`config.mk`:
```
export PLATFORM = asap7
export DESIGN_NAME = perceptron_vec_tx
export DESIGN_NICKNAME = d
export VERILOG_FILES = /design/src/rtl/perceptron_vec_tx.sv
export SDC_FILE = /design/constraint.sdc
export NUM_CORES = 1
export LEC_CHECK = 0
export BUFFER_PORTS_ARGS = -buffer_cell BUFx4_ASAP7_75t_R
export CAP_MARGIN = 20
export CORE_MARGIN = 1.5
export CORE_UTILIZATION = 45
export CORNER = BC
export CTS_BUF_LIST = BUFx8_ASAP7_75t_R
export DETAILED_ROUTE_END_ITERATION = 7
export PLACE_DENSITY = 0.69
export SLEW_MARGIN = 20
export SYNTH_ARGS = -nofsm -noshare
export SYNTH_HDL_FRONTEND = slang
export SYNTH_SLANG_ARGS = --single-unit
```
`constraint.sdc`:
```
# times in ps, capacitances in fF
create_clock -name clk -period 310 [get_ports clk]
set_clock_uncertainty 15 [all_clocks]
set_input_delay 31 -clock clk [delete_from_list [all_inputs] [get_ports clk]]
set_output_delay 31 -clock clk [all_outputs]
set_load 0.5 [all_outputs]
```
`src/rtl/perceptron_vec_tx.sv`:
```
// Serializes one packed feature vector plus label per handshake into element beats.
// Optional PERC_BIAS_EN appends a fixed-point 1.0 bias beat after the last element.
module perceptron_vec_tx #(
   parameter int DIM   = 4,
   parameter int W     = 8,
   parameter int FRAC  = 4,
   parameter int CNT_W = 16
) (
   input  logic               clk,
   input  logic               reset,
   input  logic               in_val,
   output logic               in_rdy,
   input  logic [DIM*W-1:0]   in_vec,
   input  logic               in_label,
   output logic               out_val,
   input  logic               out_rdy,
   output logic [W-1:0]       out_data,
   output logic               out_last,
   output logic               out_label,
   output logic               busy,
   output logic [CNT_W-1:0]   vec_count
);

`ifdef PERC_BIAS_EN
   localparam int N       = DIM + 1;
   localparam bit BIAS_EN = 1'b1;
`else
   localparam int N       = DIM;
   localparam bit BIAS_EN = 1'b0;
`endif
   localparam int                IDX_W    = $clog2(N + 1);
   localparam logic [IDX_W-1:0]  LAST_IDX = IDX_W'(N - 1);
   localparam logic [IDX_W-1:0]  BIAS_IDX = IDX_W'(DIM);
   localparam logic [W-1:0]      BIAS_VAL = W'(1) << FRAC;

   typedef enum logic {IDLE, SEND} state_t;

   state_t             state, state_nxt;
   logic [DIM*W-1:0]   vec_q;
   logic               label_q;
   logic [IDX_W-1:0]   idx;
   logic               accept;
   logic               beat;

   always_ff @(posedge clk) begin
      if (reset) state <= IDLE;
      else       state <= state_nxt;
   end

   // NOTE: every output of this block gets a default first, so no path can infer a latch.
   always_comb begin
      state_nxt = state;
      in_rdy    = 1'b0;
      out_val   = 1'b0;
      out_last  = 1'b0;
      busy      = 1'b0;
      case (state)
         IDLE: begin
            in_rdy = 1'b1;
            if (in_val) state_nxt = SEND;
         end
         SEND: begin
            out_val  = 1'b1;
            busy     = 1'b1;
            out_last = (idx == LAST_IDX);
            // Ready on the final beat lets the next vector follow with no bubble.
            in_rdy   = out_last & out_rdy;
            if (out_last && out_rdy && !in_val) state_nxt = IDLE;
         end
         default: state_nxt = IDLE;
      endcase
   end

   assign accept    = in_val & in_rdy;
   assign beat      = out_val & out_rdy;
   assign out_label = label_q;

   always_comb begin
      out_data = '0;
      if (state == SEND) begin
         for (int k = 0; k < DIM; k++) begin
            if (idx == IDX_W'(k)) out_data = vec_q[k*W +: W];
         end
         if (BIAS_EN && idx == BIAS_IDX) out_data = BIAS_VAL;
      end
   end

   // NOTE: the holding register is reset too, so out_label and out_data read 0 after reset.
   always_ff @(posedge clk) begin
      if (reset) begin
         vec_q     <= '0;
         label_q   <= 1'b0;
         idx       <= '0;
         vec_count <= '0;
      end else begin
         if (accept) begin
            vec_q   <= in_vec;
            label_q <= in_label;
            idx     <= '0;
         end else if (beat && !out_last) begin
            idx <= idx + IDX_W'(1);
         end
         if (beat && out_last) vec_count <= vec_count + CNT_W'(1);
      end
   end

endmodule
```
## Word level (Yosys, flattened, before mapping)

Cells that the tools add are included.

- Flip-flop bits (word level): 53
- Input port bits: 37
- Output and inout bits: 29

- Add/sub/neg operators: 2
- Equality and inequality tests: 3
- Muxes and demuxes: 11
- Bitwise logic cells: 4
- Reductions and logical operators: 8

Operators with widths:

| kind | count |
|---|---|
| $mux W8 | 5 |
| $add A16 B1 Y16 const B | 1 |
| $eq A3 B2 Y1 const B | 2 |
| $logic_and A1 B1 Y1 | 4 |
| $mux W1 | 4 |
| $pmux W1 S2 | 2 |
| $add A3 B1 Y3 const B | 1 |
| $and A1 B1 Y1 | 3 |
| $eq A3 B1 Y1 const B | 1 |
| $logic_not A3 Y1 | 1 |
| $logic_not A1 Y1 | 2 |
| $reduce_or A2 Y1 | 1 |
| $not A1 Y1 | 1 |

## Logic depth before layout (Yosys ltp)

Gate-level depths: netlist (run 1).

- Word-level depth: 6
- Mapped depth: 7
- Mapped depth without buffers: 5

## Least setup slack after synthesis (run 1)

Ideal clock, no wire load.

- Kind: register to register
- From: register vec_count[5]
- To: register vec_count[11]
- Arrival time: 191.9 ps
- Path slack: 88.5 ps
- Cell stages (with the launch flop): 7
- Buffers on the path: 1
- Clock period less this slack: 221.5 ps
- Path through: DFFHQNx1 -> OR4x1 -> OR5x1 -> OR4x1 -> BUFx6f -> OR3x1 -> AOI21x1

- Word-level cells in the longest chain between the ends: 1

RTL lines:

| item | RTL line | text |
|---|---|---|
| from (decl) | 21 | `output logic [CNT_W-1:0] vec_count` |
| from (signal assigned) | 103 | `if (beat && out_last) vec_count <= vec_count + CNT_W'(1);` |
| $add A16 B1 Y16 | 103 |  |

No other way between the ends.
A chain may end at the register's enable or synchronous reset.

## Worst setup path after layout (run 1)

- From: register idx[0]
- To: output port out_data[1]

- Word-level cells in the longest chain between the ends: 6
- Elaborated cells between the ends (all ways): 9
- Classes of those cells: eq/ne (3); mux (5); reduce/logical (1)

RTL lines:

| item | RTL line | text |
|---|---|---|
| from (decl) | 41 | `logic [IDX_W-1:0] idx;` |
| from (signal assigned) | 101 | `idx <= idx + IDX_W'(1);` |
| $logic_not A3 Y1 | 82 | `if (idx == IDX_W'(k)) out_data = vec_q[k*W +: W];` |
| $mux W8 (3 in series) | 82 |  |
| $mux W8 * | 82 |  |
| $mux W8 * | 80 | `if (state == SEND) begin` |
| to (decl) | 17 | `output logic [W-1:0] out_data,` |

Every way passes the cells marked *; elsewhere a longest branch is shown, timed or not.

==> results.md, run 1 <==
- Register area: 15.5 sq um
- Via Count: 2690
- Clock tree buffer depth: 2
- DPL Wire Length: 556 microns
- Tightest Hold Check Type: in -> reg
- Final count of pins violating max slew: 0
- Seq/Total Area, Yosys: 0.414
- Core ar.: 80.8 sq um
- Syn-to-layout area delta: 22.6%
- Largest net degree at the start of global routing: 40
- Post-route cell area: 45.7 sq um
- Critical R2R Launch: idx[1]
- Reg-to-reg slack, setup: 68 ps
- Worst path cell trace: BUFx3 -> INVx1 -> AND3x1 -> AO221x1 -> AND2x2 -> BUFx4
- Hold Vio Cnt, Final: 0
- Mapped Nets: 334
- Seq pwr share: 0.524
- Worst Path Max Fanout: 19
- Area share of the largest cell type after synthesis: 0.414
- Switching share of power: 0.232
- Max_slew headroom: 0.500
- Asr flop ratio synth: 0
- DRT Wirelength: 738 microns
- Dominant synthesized flop cell: DFFHQNx1
- Crit share post-route: 0.868
- Clk Latency, worst-skew pair: 38 ps
- WP data required: 264 ps
- Number of H-tree levels: 2
- Post-route ant nets: 0
- Drt pass-1 iters: 4
- Fill count: 455
- Worst-path clk slew: 14 ps
- RSZ-0062 raised after global routing: no
- # DRC: 0
- Starting Density: 0.462
- Crit path buffers/inverters: 3
- GRT Total Usage: 0.0617
- Layout net count: 389
- Worst setup SP type: flip-flop
- Largest stage delay, worst path: 41 ps
- Critical R2R Capture: vec_q[27]
- FMAX: 3720 MHz
- Commonest cells post-synth: DFFHQNx1, INVx1, NAND2x1, OA211x2, BUFx2
- Clock root cell: BUFx8
- Max VDD drop: 4080 uV
- Gr ovfl total: 0
- Area leader, netlist: DFFHQNx1
- Area of the die: 147 sq um
- # port buffers: 65
- WP data arrival: 223 ps
- Worst Setup SP: idx[0]
- Worst path top cell family by delay: buffers and inverters
- Vias in the first global route: 2549
- Mapped Area: 37.3 sq um
- Combinational share of power: 0.163
- Int Power: 0.416 mW
- Setup TNS: 0 ps
- Yosys warns: 1
- Static leakage: 28.6 nW
- CTS tree: built
- Hold Crit Endpoint: state
- Synth Area per Inst: 0.126 sq um
- Clock network power share: 0.313
- Die Y: 12.1 microns
- Hold_sp: in_val
- First-pass GRT wire length: 1.19 mm
- Average wire per standard cell: 1.77 microns
- Yosys reg bits: 53
- RePlAce Congestion: 0.523
- Crit path capture type: primary output
- DR iter-0 viols: 82
- CTS Sinks: 53
- Critical path class: reg -> out
- CTS resizes: 0
- Min-Delay Path Depth: 3
- Area of the multi-input gates: 18.1 sq um
- Fraction of layout cells with a size suffix above 1: 0.412
- Synth cell types: 26
- Power Density: 11900 nW/um^2
- Sw Pwr: 0.126 mW
- IO Pins: 66
- Post-DP Area: 44.6 sq um
- Worst-Margin Slew: 160 ps
- Row count: 33
- Max cap viols: 0
- Area contributors post-synth: DFFHQNx1, OA211x2, NAND2x1
- Die width: 12.1 microns
- Post-Syn Instances: 297
- Outcome: finished clean
- Worst path slowest cell: DFFHQNx1
- Top-count cell post-synth: DFFHQNx1
- Cts bufs inserted: 5
- Final setup vio count: 0
- Via density: 6.44
- R2R cell count: 5
- Antenna diodes: 0
- Clock period minus worst slack: 269 ps
==> worst max path at each step <==
stage	slack [ps]	end	cells past startpoint
finish	41	out_data[1]	6
global route	33	out_data[7]	6
CTS	42	out_data[4]	6
detailed placement	72	vec_count[12]	4
global placement	73	vec_q[2]	5
floorplan	89	vec_count[11]	6
==> sequential cells by signal (all words and copies together) (netlist names) <==
name       cells
out_label      1
vec_q         32
state          1
vec_count     16
idx            3
==> through the flow <==
| step | hold slack (ps) | worst slack (ps) | cells | power (mW) | utilization |
|---|---|---|---|---|---|
| floorplan | 21.1 | 88.5 | 297 | 0.353 | - |
| global placement | 24.1 | 72.9 | 410 | 0.380 | 0.551 |
| detailed placement | 25.0 | 72.0 | 410 | 0.380 | 0.551 |
| CTS | 0.646 | 41.6 | 418 | 0.545 | 0.566 |
| global route | 0.496 | 33.2 | 418 | 0.558 | 0.566 |
| finish | 0.650 | 41.1 | 418 | 0.543 | 0.566 |
==> logic make-up (layout without fill, tap and decap cells) <==
group,Yosys count,in the layout,synth area share
XOR/XNOR,5,5,0.0219
flip-flops,53,53,0.414
AO/OA/AOI/OAI,69,69,0.217
buffers and inverters,69,124,0.101
AND/OR/NAND/NOR,101,101,0.245
==> cell usage in the layout (no fill, tap or decap), types with 3 or more instances in the layout <==
cell type / n
BUFx4: 65
DFFHQNx1: 53
INVx1: 48
NAND2x1: 47
OA211x2: 44
OR3x1: 13
AND2x2: 12
AND3x1: 11
OAI21x1: 7
AO221x1: 6
OR4x1: 6
BUFx8: 6
AOI21x1: 5
XNOR2x2: 4
OA21x2: 3
OR2x2: 3
OR5x1: 3
BUFx3: 3
==> worst register-to-register path, stage delays in order, from the launching register on <==
cell      delay, ps
DFFHQNx1         61
OR4x1            33
AO21x2           36
BUFx3            44
NAND2x1          24
OA211x2          21
==> power by group through the flow <==
| stage | Combinational (mW) | Sequential, mW | Clock [mW] |
|---|---|---|---|
| 2_1_floorplan | 0.0618 | 0.291 | 0 |
| 3_3_place_gp | 0.0879 | 0.293 | 0 |
| 5_1_grt | 0.0932 | 0.285 | 0.180 |
| 6_report | 0.0882 | 0.284 | 0.170 |
| 3_5_place_dp | 0.0882 | 0.292 | 0 |
| 4_1_cts | 0.0888 | 0.285 | 0.172 |
==> layout make-up <==
type                            instances  area share
Clock inverter                          1    0.000956
Multi-Input combinational cell        175       0.396
Clock buffer                            6      0.0230
Timing Repair Buffer                   70       0.156
Tap cell                               66      0.0421
Sequential cell                        53       0.338
Inverter                               47      0.0449
==> routing by layer <==
| layer | wire length, microns | track usage |
|---|---|---|
| M5 | 36 | 0.0221 |
| M3 | 324 | 0.111 |
| M4 | 70 | 0.0309 |
| M7 | 0 | 0 |
| M2 | 306 | 0.139 |
| M6 | 0 | 0 |
==> what timing repair did <==
| action | CTS | global route |
|---|---|---|
| hold endpoints to repair | 5 | 0 |
| setup buffers | 0 | 0 |
| setup endpoints to repair | 0 | 0 |
| hold buffers | 1 | 0 |
Note: power is estimated with default switching activity, not from simulation.
==> inputs of run 2 (changes only) <==
--- a/config.mk
+++ b/config.mk
@@ -8,11 +8,11 @@
 export BUFFER_PORTS_ARGS = -buffer_cell BUFx4_ASAP7_75t_R
 export CAP_MARGIN = 20
 export CORE_MARGIN = 1.5
-export CORE_UTILIZATION = 45
+export CORE_UTILIZATION = 30
 export CORNER = BC
 export CTS_BUF_LIST = BUFx8_ASAP7_75t_R
 export DETAILED_ROUTE_END_ITERATION = 7
-export PLACE_DENSITY = 0.69
+export RECOVER_POWER = 25
 export SLEW_MARGIN = 20
 export SYNTH_ARGS = -nofsm -noshare
 export SYNTH_HDL_FRONTEND = slang
==> run 2 against run 1 <==
Net effect: die area up 37%; cell area up 4.2%; critical path depth unchanged; sequential share of layout area down 1.4 points; utilization down 17 points; total power up 2.6%.
==> results.md, run 2 (synthesis gave the netlist of run 1 again) <==
- Worst-path clk slew: 16 ps
- First-pass GRT wire length: 1.24 mm
- Static leakage: 29.3 nW
- Highest routed layer: M5
- DPL Wire Length: 593 microns
- Die Y: 14.2 microns
- Worst path slowest cell: DFFHQNx1
- Largest net degree at the start of global routing: 37
- Starting Density: 0.311
- Pre-CTS WS: 69.4 ps
- Cts bufs inserted: 5
- GRT Total Usage: 0.0485
- Final setup margin: 28.5 ps
- Post-route ant nets: 0
- FMAX: 3550 MHz
- Setup TNS: 0 ps
- RePlAce Congestion: 0.537
- Clock root cell: BUFx8
- Clock tree buffer depth: 2
- IO Pins: 66
- Crit path capture type: primary output
- Die width: 14.2 microns
- Final setup vio count: 0
- Worst setup SP type: flip-flop
- DR WL M3: 337 microns
- WP data required: 264 ps
- Power Density: 11700 nW/um^2
- Critical path class: reg -> out
- Final count of pins violating max slew: 0
- Fraction of layout cells with a size suffix above 1: 0.441
- Row count: 40
- Clock period minus worst slack: 281 ps
- Via Count: 2760
- Max cap viols: 0
- Hold Vio Cnt, Final: 0
- Average wire per standard cell: 1.78 microns
- Fill count: 634
- Post-CTS Setup Inserts: 0
- Regs by FF count: vec_q x32, vec_count x16, idx x3
- Largest stage delay, worst path: 42 ps
- CTS Sinks: 53
- Area of the die: 200 sq um
- RSZ-0062 raised after global routing: no
- Gr ovfl total: 0
- Worst Path Max Fanout: 19
- Tightest Hold Check Type: in -> reg
- Core ar.: 120 sq um
- Max_slew headroom: 0.476
- WL M4: 68 microns
- Max VDD drop: 3820 uV
- # DRC: 0
- Crit share post-route: 0.908
- Via density: 6.13
- Most frequent cells in the layout: BUFx4, DFFHQNx1, INVx1, NAND2x1, OA211x2
- WP data arrival: 235 ps
- DRT Wirelength: 801 microns
- Number of H-tree levels: 2
- Layout net count: 406
- Outcome: finished clean
- Biggest register: vec_q
- Worst path cell trace: BUFx2 -> INVx1 -> AND3x1 -> AO22x1 -> OA21x2 -> BUFx4
- Max reg flops: 32
- Commonest non-fill, non-tap cell in the layout: BUFx4
- M2 Wirelength: 344 microns
- WHS: 1.99 ps
- Worst-Margin Slew: 168 ps
- Clk Latency, worst-skew pair: 39 ps
- # port buffers: 65
- DR iter-0 viols: 63
- CTS tree: built
- Vias in the first global route: 2503
- Syn-to-layout area delta: 27.7%
- Antenna diodes: 0
- Drt pass-1 iters: 4
run 2: cell type report:
class                   instances  area [sq um]  share of cell area
repair buffers                 87          8.35               0.175
multi-input cells             175          18.1               0.379
clock buffers                   5         0.875              0.0184
inverters                      47          2.06              0.0431
clock inverters                 3         0.510              0.0107
flip-flops and latches         53          15.5               0.324
well taps                      80          2.33              0.0489
run 2: path summary, 6_finish.rpt:
kind,slack (ps),depth (start not counted),startpoint,to
setup / recovery,29,6,idx[0],out_data[6]
hold / removal,2,3,reset,vec_count[13]
setup reg to reg,35,5,idx[1],vec_q[0]
hold reg to reg,24,1,vec_count[14],vec_count[14]
run 2: layer usage:
layer  GRT usage  vias up
M5        0.0236        0
M3        0.0814      159
M6             0        0
M7             0        -
M2         0.114     1419
M4        0.0218       43
M1             -     1139
run 2: where the power goes:
part	leakage, nW	switching, mW	internal, mW	total (mW)
Sequential	8.61	0.0106	0.273	0.284
Clock	1.00	0.0974	0.0814	0.179
Combinational	19.7	0.0357	0.0585	0.0941
run 2: repair_timing:
item,4_1_cts,5_1_grt
hold buffers,2,15
resized for setup,0,0
hold endpoints to repair,5,15
run 2: worst max-delay path: cells and delay by family, from the launching register on:
family | cells | cell delay, ps
buffers and inverters | 3 | 71
AO/OA/AOI/OAI | 2 | 49
AND/OR/NAND/NOR | 1 | 32
flip-flops | 1 | 42
run 2: through the flow:
| stage | total power [mW] | util | cell area (sq um) | cells |
|---|---|---|---|---|
| 3_5_place_dp | 0.382 | 0.375 | 45.1 | 425 |
| 6_report | 0.557 | 0.397 | 47.7 | 450 |
| 3_3_place_gp | 0.382 | 0.375 | 45.1 | 425 |
| 5_1_grt | 0.572 | 0.397 | 47.7 | 450 |
| 2_1_floorplan | 0.353 | - | 37.3 | 297 |
| 4_1_cts | 0.556 | 0.388 | 46.6 | 435 |
